$ cat src/rtl/dff_pkg.sv
// Shared constants and helpers for the dff_pipe register pipeline.
// Imported by the stage and top modules.
package dff_pkg;

  localparam int DEF_WIDTH = 8;
  localparam int DEF_DEPTH = 3;

  function automatic int occ_w(input int depth);
    return (depth < 1) ? 1 : $clog2(depth + 1);
  endfunction

endpackage

$ cat src/rtl/dff_pipe_stage.sv
// One valid/data register pair of the pipeline with its ready term.
// Data only loads on a real transfer; vacating a stage keeps stale data.
module dff_pipe_stage
  import dff_pkg::*;
#(
  parameter int WIDTH = DEF_WIDTH,
  parameter logic [WIDTH-1:0] RESET_VAL = '0
) (
  input  logic             clk,
  input  logic             rst,
  input  logic             flush,
  input  logic             up_valid,
  input  logic [WIDTH-1:0] up_data,
  input  logic             down_ready,
  output logic             valid,
  output logic [WIDTH-1:0] data,
  output logic             ready
);

  assign ready = down_ready | ~valid;

  always_ff @(posedge clk) begin
    if (!rst) begin
      valid <= 1'b0;
      data  <= RESET_VAL;
    end else if (flush) begin
      valid <= 1'b0;
    end else if (ready) begin
      valid <= up_valid;
      if (up_valid) data <= up_data;
    end
  end

endmodule

$ cat src/rtl/dff_pipe.sv
// Multi-stage valid/ready register pipeline with flush and occupancy.
// Owns the stage chain, the occupancy counter and the complemented output.
module dff_pipe
  import dff_pkg::*;
#(
  parameter int WIDTH = DEF_WIDTH,
  parameter int DEPTH = DEF_DEPTH,
  parameter logic [WIDTH-1:0] RESET_VAL = '0
) (
  input  logic                      clk,
  input  logic                      rst,
  input  logic                      flush,
  input  logic                      in_valid,
  output logic                      in_ready,
  input  logic [WIDTH-1:0]          in_data,
  output logic                      out_valid,
  input  logic                      out_ready,
  output logic [WIDTH-1:0]          out_data,
  output logic [WIDTH-1:0]          out_data_b,
  output logic [occ_w(DEPTH)-1:0]   occupancy
);

  localparam int OW = occ_w(DEPTH);

  logic push;
  logic pop;

  // Per-stage signals live in each generate scope so the ready
  // chain is a set of distinct nets rather than one looped vector.
  for (genvar i = 0; i < DEPTH; i++) begin : g_stage
    logic             up_v;
    logic [WIDTH-1:0] up_d;
    logic             dn_rdy;
    logic             v;
    logic [WIDTH-1:0] d;
    logic             rdy;

    if (i == 0) begin : g_head
      assign up_v = push;
      assign up_d = in_data;
    end else begin : g_body
      assign up_v = g_stage[i-1].v;
      assign up_d = g_stage[i-1].d;
    end

    if (i == DEPTH - 1) begin : g_tail
      assign dn_rdy = out_ready;
    end else begin : g_link
      assign dn_rdy = g_stage[i+1].rdy;
    end

    dff_pipe_stage #(
      .WIDTH     (WIDTH),
      .RESET_VAL (RESET_VAL)
    ) u_stage (
      .clk        (clk),
      .rst        (rst),
      .flush      (flush),
      .up_valid   (up_v),
      .up_data    (up_d),
      .down_ready (dn_rdy),
      .valid      (v),
      .data       (d),
      .ready      (rdy)
    );
  end

  assign in_ready   = g_stage[0].rdy & ~flush;
  assign out_valid  = g_stage[DEPTH-1].v;
  assign out_data   = g_stage[DEPTH-1].d;
  assign out_data_b = ~out_data;

  assign push = in_valid & in_ready;
  assign pop  = out_valid & out_ready;

  always_ff @(posedge clk) begin
    if (!rst) begin
      occupancy <= '0;
    end else if (flush) begin
      occupancy <= '0;
    end else begin
      occupancy <= occupancy + OW'(push) - OW'(pop);
    end
  end

endmodule
$ cat config.mk
export PLATFORM = ihp-sg13g2
export DESIGN_NAME = dff_pipe
export DESIGN_NICKNAME = d
export VERILOG_FILES = /design/src/rtl/dff_pkg.sv /design/src/rtl/dff_pipe_stage.sv /design/src/rtl/dff_pipe.sv
export SDC_FILE = /design/constraint.sdc
export NUM_CORES = 1
export LEC_CHECK = 0
export BUFFER_PORTS_ARGS = -buffer_cell sg13g2_buf_2
export CELL_PAD_IN_SITES_DETAIL_PLACEMENT = 1
export CELL_PAD_IN_SITES_GLOBAL_PLACEMENT = 1
export CORE_MARGIN = 25
export CORE_UTILIZATION = 34
export DETAILED_ROUTE_END_ITERATION = 7
export HOLD_SLACK_MARGIN = 0.1
export PLACE_DENSITY = 0.65
export SLEW_MARGIN = 5
export SYNTH_ARGS = -nofsm -noshare
export SYNTH_HDL_FRONTEND = slang
export SYNTH_SLANG_ARGS = --single-unit
$ cat constraint.sdc
create_clock -name clk -period 1.1 [get_ports clk]
set_input_delay 0 -clock clk [delete_from_list [all_inputs] [get_ports clk]]
set_output_delay 0 -clock clk [all_outputs]
set_load 0.02 [all_outputs]
-- Word-level counts from Yosys, hierarchy flattened
Index checks and enable logic that the tools add are counted.
- add/sub/neg operators: 2
- bitwise operators: 12
- reduce and logical (&&, ||, !) cells: 4
- operators with widths (kind ; number):
    3-bit AND reduction ; 3
    8-bit inverter ; 1
    1-bit inverter ; 5
    1-bit bitwise AND ; 3
    1-bit OR ; 3
    2-bit by 1-bit adder with 2-bit output ; 1
    2-bit OR reduction ; 1
    2-bit by 1-bit subtractor with 2-bit output ; 1
- word-level logic and storage cells: 25
- output and inout bits: 20
- bits of input ports: 13
- register bits after elaboration: 29

-- Logic depth before layout (Yosys ltp)
Gate-level depths: netlist (run 1).
- word-level depth: 8
- gate-level depth with buffers: 5
- depth with buffers taken out: 4

-- Modules after synthesis
Synthesis (run 1) repeated with hierarchy kept, for this count alone.
- cell total of the unflattened synthesis: 153
- area, all modules: 2777.8 sq um
- by module, submodules not included (module ; area each (sq um) ; times used ; sequential area each (sq um) ; cells each):
    dff_pipe_stage ; 825.6 ; 3 ; 440.9 ; 42
    dff_pipe ; 301.2 ; 1 ; 98.0 ; 27

-- Worst setup path after synthesis (run 1)
No wires, ideal clock.
- kind: flip-flop to flip-flop
- start: reg g_stage[2].u_stage.valid
- end: reg occupancy[1]
- data arrival time: 0.950 ns
- path slack: 0.032 ns
- setup time: 0.118 ns
- clock period less this slack: 1.068 ns
- path buffers: 1
- cell stages (with the launch flop): 6
- data required time: 0.982 ns
- cell sequence: dfrbpq_1 > nand3b_1 > o21ai_1 > buf_8 > mux2_1 > mux2_1
- cells in the longest elaborated chain, start to end: 8
- elaborated cells between the ends (all ways): 9
- classes of those cells: add/sub (2); bitwise (7)
- ends and longest elaborated chain (what ; RTL line ; RTL):
    from (decl) ; dff_pipe_stage.sv:15 ; output logic valid,
    from (signal assigned) ; dff_pipe_stage.sv:29 ; valid <= up_valid;
    1-bit inverter ; dff_pipe_stage.sv:20 ; assign ready = down_ready | ~valid;
    1-bit OR (3 in a row) ; dff_pipe_stage.sv:20 ;
    1-bit bitwise AND ; dff_pipe.sv:68 ; assign in_ready = g_stage[0].rdy & ~flush;
    1-bit bitwise AND ; dff_pipe.sv:73 ; assign push = in_valid & in_ready;
    2-bit by 1-bit adder with 2-bit output ; dff_pipe.sv:82 ; occupancy <= occupancy + OW'(push) - OW'(pop);
    2-bit by 1-bit subtractor with 2-bit output * ; dff_pipe.sv:82 ;
    to (signal assigned) ; dff_pipe.sv:82 ;
    to (decl) ; dff_pipe.sv:20 ; output logic [occ_w(DEPTH)-1:0] occupancy
Every way passes the cells marked *; elsewhere a longest branch is shown, timed or not.
A chain may end at the register's enable or synchronous reset.

-- Final worst setup path (run 1)
- start: in out_ready
- end: reg occupancy[1]
- cells in the longest elaborated chain, start to end: 7
- elaborated cells between the ends (all ways): 8
- classes of those cells: add/sub (2); bitwise (6)
- ends and longest elaborated chain (what ; RTL line ; RTL):
    from (decl) ; dff_pipe.sv:17 ; input logic out_ready,
    1-bit OR (3 in a row) ; dff_pipe_stage.sv:20 ;
    1-bit bitwise AND ; dff_pipe.sv:68 ;
    1-bit bitwise AND ; dff_pipe.sv:73 ;
    2-bit by 1-bit adder with 2-bit output ; dff_pipe.sv:82 ;
    2-bit by 1-bit subtractor with 2-bit output * ; dff_pipe.sv:82 ;
Marks and branches as above.

==> results of run 1 <==
-- cells by family (layout without fill, tap and decap cells) --
| logic type | count (synthesis) | count (layout) | share of synthesized area (%) |
|---|---|---|---|
| multiplexers | 26 | 26 | 19.78 |
| AO/OA/AOI/OAI | 3 | 3 | 1.107 |
| AND/OR/NAND/NOR | 40 | 40 | 14.98 |
| other | 1 | 29 | 0.2952 |
| XOR/XNOR | 2 | 2 | 1.181 |
| flip-flops | 29 | 29 | 57.79 |
| buffers and inverters | 17 | 76 | 4.871 |
-- Yosys cell counts, types with 2 or more instances --
cell	count	share of area, %
mux2_1	18	13
a21oi_1	2	0.74
nor2b_1	3	1.1
dfrbpq_1	29	58
nor2_1	5	1.5
and2_1	24	8.9
nand2_1	2	0.59
buf_1	3	0.89
inv_1	12	2.7
or2_2	2	0.89
nand3b_1	2	1.0
mux2_2	8	6.5
-- sequential cells by signal, summed over array words and instances (netlist names) --
signal / cells
g_stage.u_stage.valid: 3
occupancy: 2
g_stage.u_stage.data: 24
-- final timing paths --
kind / start / cells past startpoint / slack, ps / end
worst min register to register: g_stage[1].u_stage.valid$_SDFFE_PP0P_ / 2 / 340 / g_stage[2].u_stage.valid$_SDFFE_PP0P_
worst min-delay path: flush / 3 / 100 / g_stage[0].u_stage.valid$_SDFFE_PP0P_
worst max register to register: g_stage[1].u_stage.valid$_SDFFE_PP0P_ / 5 / 80 / occupancy[1]$_SDFF_PP0_
worst max-delay path: out_ready / 7 / 30 / occupancy[1]$_SDFF_PP0_
-- layout by cell type, fill, tap and decap left out, types with 3 or more instances in the layout --
master / n
buf_2: 33
tiehi: 29
dfrbpq_1: 28
and2_1: 24
mux2_1: 18
inv_1: 15
buf_4: 12
dlygate4sd3_1: 11
mux2_2: 8
nor2_1: 5
buf_1: 5
nor2b_1: 3
-- stage by stage --
stage          instances  power, mW  util [%]  worst slack (ps)  cell area [µm²]
2_1_floorplan        146      1.539         -             32.04             2662
3_3_place_gp         181      1.567     42.30             95.46             2972
3_5_place_dp         181      1.570     42.30             53.09             2972
4_1_cts              204      2.170     46.95             27.24             3299
5_1_grt              205      2.236     47.18             1.721             3315
6_report             205      2.149     47.18             32.53             3315
-- area by class of cell --
| type | count | area share, % |
|---|---|---|
| Inverter | 12 | 1.970 |
| Tie cell | 29 | 6.349 |
| Timing Repair Buffer | 52 | 16.86 |
| Clock inverter | 3 | 0.4926 |
| Clock buffer | 9 | 3.941 |
| Sequential cell | 29 | 42.91 |
| Multi-Input combinational cell | 71 | 27.48 |
-- critical path, cell delays in order --
cell           delay [ps]
dlygate4sd3_1         360
buf_2                  90
nand3b_1              120
o21ai_1               150
buf_4                 150
mux2_1                170
mux2_1                130
-- power groups by stage --
stage               clock network, mW  registers, mW  logic, mW
CTS                             0.592           1.46      0.123
floorplan                           0           1.47     0.0688
finish                          0.569           1.46      0.125
global placement                    0           1.47     0.0968
detailed placement                  0           1.47     0.0988
global route                    0.644           1.46      0.137
-- per-layer routing --
metal   vias to the layer above  track usage [%]
Metal3                        0            6.160
Metal5                        -                0
Metal4                        0                0
Metal2                      394            9.332
Metal1                      542                -
-- timing repair --
item / 4_1_cts / 5_1_grt
gates resized for setup: 0 / 3
hold buffers: 11 / 0
setup buffers: 0 / 1
endpoints found under the hold margin: 14 / 0
endpoints found under the setup margin: 0 / 6
==> results.toml, run 1 <==
[outcome]
status = "finished, final reports clean"

[placement]
portBuffers = 32
globalplace.congestion = 0.5036
place_hpwl_um = 3497

[finish]
drive_gt1_share_pct = 27.80
area_growth_syn_to_layout_pct = 34.83
multi_input_area_um2 = 910.8
n_fill_cell = 463
regArea_um2 = 1422
diodes = 0
final_nets = 217

[logic_synthesis]
yosysWarnings = 1
ys_seq_elements = 29
syn-mean-instance-area_um2 = 20.83
synthFlopType = "dfrbpq_1"
syn_inst = 118
ys_seq_area_share_pct = 57.79
synth_cell_types = 20
syn-cell-area_um2 = 2459

[sta]
worst_hold_slack_ps = 98.44
drv_fanout = 0
finClkSkew_ps = 3.189
hold_viol_final = 0
fmax_mhz = 936.8
final-setup-viol-count = 0
setup_tns_ps = 0
min_period_ps = 1067
drv_slew = 0
maxSlewHeadroom_pct = 92.93
period_share_pct = 97.04
worstMarginPinSlew_ps = 177.3
rsz0062_at_grt = "false"

[global_routing]
antenna_found_initial = 0
grt_pass1_wl_um = 7142
grt.total_usage_pct = 3.784
grt_pass1_vias = 1115
grt_max_degree = 9
grt_overflow = 0

[clocking]
max-clock-path-buffers = 2
clock_latency_ps = 220
htree_num_levels = 3
cts-root-buf = "buf_4"
numCtsBuffers = 9
cts.sinks = 29
cts_tree = "built"
cts.reportedPaths.clkPinSlew_ps = 40

[power]
power_switching_share_pct = 14.86
share_comb_of_total_power_pct = 5.8
intPower_mw = 1.830
leakage_nw = 234.8
power_density_nw_per_um2 = 648.4
power_frac_seq_pct = 67.7
clockPowerShare_pct = 26.5
vdd_drop_max_uv = 4096
switchingPower_mw = 0.3194

[floorplan]
initial_utilization_pct = 34.99
die_area_um2 = 18230
taps = 0
ios = 33
chipWidth_um = 135.0
num_rows = 22
core_um2 = 7025
die_h_um = 135.0

[critical_path]
critPathMaxFanout = 5
startpoint_type = "input pin"
required_ps = 1210
worstPathArrival_ps = 1170
path_class = "in -> reg"
cp-end-kind = "flip-flop"

[drt]
metal3_length_um = 2056
drc = 0
dr_wl_metal4_um = 0
via_count = 936
wl_metal2_um = 2535
wl_um = 4592
drt_iter0_markers = 34
wl_per_cell_um = 22.40
ant_nets = 0
avgViaCountPerCell = 4.566
firstDrtPassIters = 2
top_layer_used = "Metal3"

[hold_path]
hp-class = "in -> reg"

[run]
cap_violations = 0
(Power assumes the default switching activity.)
==> run 2, diff against run 1 <==
--- a/config.mk
+++ b/config.mk
@@ -13,6 +13,7 @@
 export DETAILED_ROUTE_END_ITERATION = 7
 export HOLD_SLACK_MARGIN = 0.1
 export PLACE_DENSITY = 0.65
+export REMOVE_ABC_BUFFERS = 1
 export SLEW_MARGIN = 5
 export SYNTH_ARGS = -nofsm -noshare
 export SYNTH_HDL_FRONTEND = slang
==> run 2 against run 1 <==
Against the previous run: count of clock-buffer cells in the layout stayed put; critical path type unchanged; first-iteration DRC count shrank 12%; sequential power barely moved.
==> results.toml, run 2 (same netlist as run 1, synthesis figures left out) <==
[finish]
largest_reg_flops = 24
regArea_um2 = 1421
top_regs = "g_stage.u_stage.data x24, g_stage.u_stage.valid x3, occupancy x2"
regMostFlops = "g_stage.u_stage.data"
finalNonFillerCells = 207
final_common_cell = "buf_2"
mostFrequentLayoutCells = "buf_2, dfrbpq_1, tiehi"
drive_gt1_share_pct = 26.57
final_nets = 219
multi_input_area_um2 = 910.8
area_growth_syn_to_layout_pct = 35.65
diodes = 0
n_fill_cell = 471

[critical_path]
slowest_delay_ps = 380
path_class = "in -> reg"
cp_top_family = "buffers and inverters"
crit_start = "out_ready"
worstPathArrival_ps = 1150
path_buf_inv = 3
cp_num_cells = 7
rrSetupSlack_ps = 80
startpoint_type = "input pin"
worstPathCellList = "buf_2, dlygate4sd3_1, nand3b_1, o21ai_1, buf_4, mux2_2, and2_1"
r2r-end = "g_stage[0].u_stage.data[7]$_SDFFE_PN0P_"
cp-end-kind = "flip-flop"
critPathSlowestCell = "dlygate4sd3_1"
required_ps = 1210
cp-endpoint = "g_stage[0].u_stage.data[7]$_SDFFE_PN0P_"
critPathMaxFanout = 8
r2r-start = "g_stage[2].u_stage.valid$_SDFFE_PP0P_"
r2r_cells = 5

[sta]
maxSlewHeadroom_pct = 93.26
hold_viol_final = 0
drv_fanout = 0
setup_tns_ps = 0
period_share_pct = 94.69
drv_slew = 0
fmax_mhz = 960.1
worstMarginPinSlew_ps = 169.0
rsz0062_at_grt = "true"
min_period_ps = 1042
final-setup-viol-count = 0
finClkSkew_ps = 2.341

[floorplan]
initial_utilization_pct = 34.99
num_rows = 22
taps = 0
die_area_um2 = 18230
die_h_um = 135.0
ios = 33
core_um2 = 7025
chipWidth_um = 135.0

[global_routing]
grtUsagemetal3_pct = 5.508
grt_pass1_wl_um = 7394
grt_max_degree = 9
grt.total_usage_pct = 3.896
grt_pass1_vias = 1090
grt-busiest-layer = "Metal2"
use_metal4_pct = 0
antenna_found_initial = 0
grtUsagemetal2_pct = 10.69
grt_overflow = 0

[clocking]
cts.reportedPaths.clkPinSlew_ps = 40
max-clock-path-buffers = 2
cts-root-buf = "buf_4"
numCtsBuffers = 9
clock_latency_ps = 220
htree_num_levels = 3
cts_tree = "built"
cts.sinks = 29

[drt]
via_count = 955
avgViaCountPerCell = 4.614
wl_metal2_um = 3011
wl_per_cell_um = 23.46
ant_nets = 0
drc = 0
wl_um = 4856
drt_iter0_markers = 30
firstDrtPassIters = 4
dr_wl_metal4_um = 2
metal3_length_um = 1842

[hold_path]
min_from = "out_ready"
hp-class = "in -> reg"

[power]
leakage_nw = 232.8
vdd_drop_max_uv = 2398
power_density_nw_per_um2 = 644.7
p_total_mw = 2.150

[placement]
portBuffers = 32
globalplace.congestion = 0.4979
place_inst = 180
place_hpwl_um = 3687

[run]
cap_violations = 0

[outcome]
status = "finished, final reports clean"
-- run 2: cell types whose count changed in the layout (fill, tap and decap cells not counted) --
cell           delta
buf_2             -1
dlygate4sd3_1     +1
buf_1             +2
dfrbpq_1          +1
dfrbpq_2          -1
-- run 2: report_power, final --
group	switching, mW	total (mW)	internal (mW)
combinational	0.0520	0.128	0.0763
sequential	0.00721	1.46	1.45
clock	0.259	0.566	0.306
total	0.318	2.15	1.83
-- run 2: area by class of cell --
| class | count | area share (%) |
|---|---|---|
| multi-input cells | 71 | 27.31 |
| flip-flops and latches | 29 | 42.60 |
| repair buffers | 54 | 17.41 |
| clock buffers | 9 | 3.917 |
| tie cells | 29 | 6.311 |
| inverters | 12 | 1.959 |
| clock inverters | 3 | 0.4897 |
-- run 2: worst min-delay path by stage --
stage | endpoint | cells after the start
after global routing | occupancy[0]$_SDFF_PP0_ | 5
final | occupancy[0]$_SDFF_PP0_ | 5
after floorplan | in_ready | 1
after global placement | g_stage[0].u_stage.valid$_SDFFE_PP0P_ | 3
after CTS | occupancy[0]$_SDFF_PP0_ | 5
after detailed placement | g_stage[0].u_stage.valid$_SDFFE_PP0P_ | 3
-- run 2: worst register-to-register path: stages (launching register included) --
cell,delay (ps)
dfrbpq_1,220
nand3b_1,110
o21ai_1,140
buf_4,170
mux2_2,200
and2_1,80
-- run 2: per-stage QoR --
| stage | util, % | area (µm²) | setup WS [ps] | hold slack (ps) |
|---|---|---|---|---|
| final | 47.47 | 3335 | 58.45 | 136.8 |
| after floorplan | - | 2607 | -251.6 | 55.76 |
| after detailed placement | 42.10 | 2957 | -82.97 | 188.6 |
| after CTS | 47.37 | 3328 | -11.02 | 124.8 |
| after global routing | 47.47 | 3335 | -32.49 | 138.5 |
| after global placement | 42.10 | 2957 | 3.913 | 176.3 |
-- run 2: metal layers --
layer,vias to the layer above,share of wire [%]
Metal1,548,-
Metal2,405,62
Metal3,2,38
Metal4,0,0.041
Metal5,-,0
-- run 2: what timing repair did --
item / CTS / global route
hold buffers: 12 / 0
pin swaps: 1 / 2
cloned: 0 / 0
hold endpoints to repair: 16 / 0
setup buffers: 2 / 1
resized for setup: 1 / 0
setup endpoints to repair: 16 / 9
==> run 3, diff against run 2 <==
--- a/config.mk
+++ b/config.mk
@@ -11,8 +11,10 @@
 export CORE_MARGIN = 25
 export CORE_UTILIZATION = 34
 export DETAILED_ROUTE_END_ITERATION = 7
+export GPL_ROUTABILITY_DRIVEN = 0
 export HOLD_SLACK_MARGIN = 0.1
-export PLACE_DENSITY = 0.65
+export PLACE_DENSITY_LB_ADDON = 0.1
+export RECOVER_POWER = 50
 export REMOVE_ABC_BUFFERS = 1
 export SLEW_MARGIN = 5
 export SYNTH_ARGS = -nofsm -noshare
==> run 3 against run 2 <==
Against the previous run: hold slack lost 25 ps; power shrank 0.64%; combinational power is essentially flat; clock skew grew 0.99 ps; register-to-register slack lost 30 ps; final cell count up 0.97%; via count down 0.73%; largest cell class unchanged.
==> results.toml, run 3 (same netlist as run 1, synthesis figures left out) <==
[drt]
drc = 0
via_count = 948
wl_um = 4538
ant_nets = 0
wl_metal2_um = 2470
avgViaCountPerCell = 4.536
drt_iter0_markers = 40
dr_wl_metal4_um = 34
metal3_length_um = 2034
firstDrtPassIters = 4
wl_per_cell_um = 21.71

[clocking]
htree_num_levels = 3
clock_latency_ps = 220
max-clock-path-buffers = 2
numCtsBuffers = 9
cts.sinks = 29
cts-root-buf = "buf_4"
cts.reportedPaths.clkPinSlew_ps = 40
cts_tree = "built"
post_cts_resized = 0

[floorplan]
initial_utilization_pct = 34.99
die_h_um = 135.0
core_um2 = 7025
ios = 33
num_rows = 22
chipWidth_um = 135.0
taps = 0
die_area_um2 = 18230

[power]
power_density_nw_per_um2 = 645.5
vdd_drop_max_uv = 4050
leakage_nw = 229.9

[sta]
setup_tns_ps = 0
worstMarginPinSlew_ps = 176.7
min_period_ps = 1045
fmax_mhz = 956.5
drv_fanout = 0
drv_slew = 0
hold_viol_final = 0
period_share_pct = 95.04
worst_hold_slack_ps = 112.0
maxSlewHeadroom_pct = 92.95
final-setup-viol-count = 0
finClkSkew_ps = 3.334

[placement]
portBuffers = 32
place_area_um2 = 2994
place_hpwl_um = 3471

[global_routing]
grt_overflow = 0
grt.total_usage_pct = 3.694
grt_pass1_vias = 1049
grt_max_degree = 9
grt_pass1_wl_um = 6897
antenna_found_initial = 0

[finish]
drive_gt1_share_pct = 17.22
top_regs = "g_stage.u_stage.data x24, g_stage.u_stage.valid x3, occupancy x2"
utilization_pct = 47.11
area_growth_syn_to_layout_pct = 34.61
diodes = 0
final_nets = 221
fin_area_um2 = 3309
mostFrequentLayoutCells = "dfrbpq_1, tiehi, buf_1"
regMostFlops = "g_stage.u_stage.data"
largest_reg_flops = 24

[critical_path]
required_ps = 1200
r2r-start = "g_stage[1].u_stage.valid$_SDFFE_PP0P_"
rrSetupSlack_ps = 50
cp_top_family = "multiplexers"
cp-endpoint = "occupancy[1]$_SDFF_PP0_"
r2r_cells = 5
cpMostUsedCell = "mux2_1"
cp-end-kind = "flip-flop"
critPathMaxFanout = 7
cp_num_cells = 5
path_class = "reg -> reg"
crit_start = "g_stage[1].u_stage.valid$_SDFFE_PP0P_"
startpoint_type = "flip-flop"
slowest_delay_ps = 200
worstPathArrival_ps = 1140
critPathSlowestCell = "dfrbpq_1"
worstPathCellList = "nand3b_1, o21ai_1, buf_8, mux2_1, mux2_1"
r2r-end = "occupancy[1]$_SDFF_PP0_"
path_buf_inv = 1

[run]
cap_violations = 0

[hold_path]
hp-class = "in -> reg"

[outcome]
status = "finished, final reports clean"
[run 3: worst reg2reg max path, delay by kind of cell, from the launching register on]
kind                   cells  stage delay, ps
buffers and inverters      1             130
AO/OA/AOI/OAI              1             170
AND/OR/NAND/NOR            1             120
multiplexers               2             310
flip-flops                 1             200
[run 3: area by class of cell]
cell class	count	area, µm²
Inverter	12	65.32
Clock inverter	3	16.33
Timing Repair Buffer	56	555.2
Fill cell	490	3716
Multi-Input combinational cell	71	910.8
Tie cell	29	210.5
Clock buffer	9	130.6
Sequential cell	29	1421
[run 3: through the flow]
step | total power, mW | setup slack (ps) | cells
2_1_floorplan | 1.529 | -251.6 | 141
3_3_place_gp | 1.570 | 0.2498 | 183
3_5_place_dp | 1.573 | -35.48 | 183
4_1_cts | 2.166 | 27.98 | 207
5_1_grt | 2.221 | -21.43 | 209
6_report | 2.136 | 54.54 | 209
[run 3: worst min-delay path by stage]
stage               startpoint                                 endpoint  depth (start not counted)
global placement           rst  g_stage[2].u_stage.data[3]$_SDFFE_PN0P_                          2
CTS                      flush    g_stage[0].u_stage.valid$_SDFFE_PP0P_                          3
floorplan                flush                                 in_ready                          1
finish                   flush    g_stage[0].u_stage.valid$_SDFFE_PP0P_                          3
global route             flush    g_stage[0].u_stage.valid$_SDFFE_PP0P_                          3
detailed placement         rst  g_stage[2].u_stage.data[3]$_SDFFE_PN0P_                          2
[run 3: what timing repair did]
action,4_1_cts,5_1_grt
cloned,0,0
hold buffers,11,0
endpoints found under the hold margin,13,0
pin swaps,1,2
endpoints found under the setup margin,8,4
setup buffers,1,2
[run 3: power by group]
part	switching (mW)	internal, mW
Combinational	0.0501	0.0758
Sequential	0.00637	1.45
Clock	0.249	0.306
[run 3: routing by layer]
layer | vias up | global-route usage [%] | part of all wire, %
Metal3 | 4 | 5.824 | 45
Metal4 | 0 | 0 | 0.75
Metal5 | - | 0 | 0
Metal1 | 554 | - | -
Metal2 | 390 | 9.357 | 54
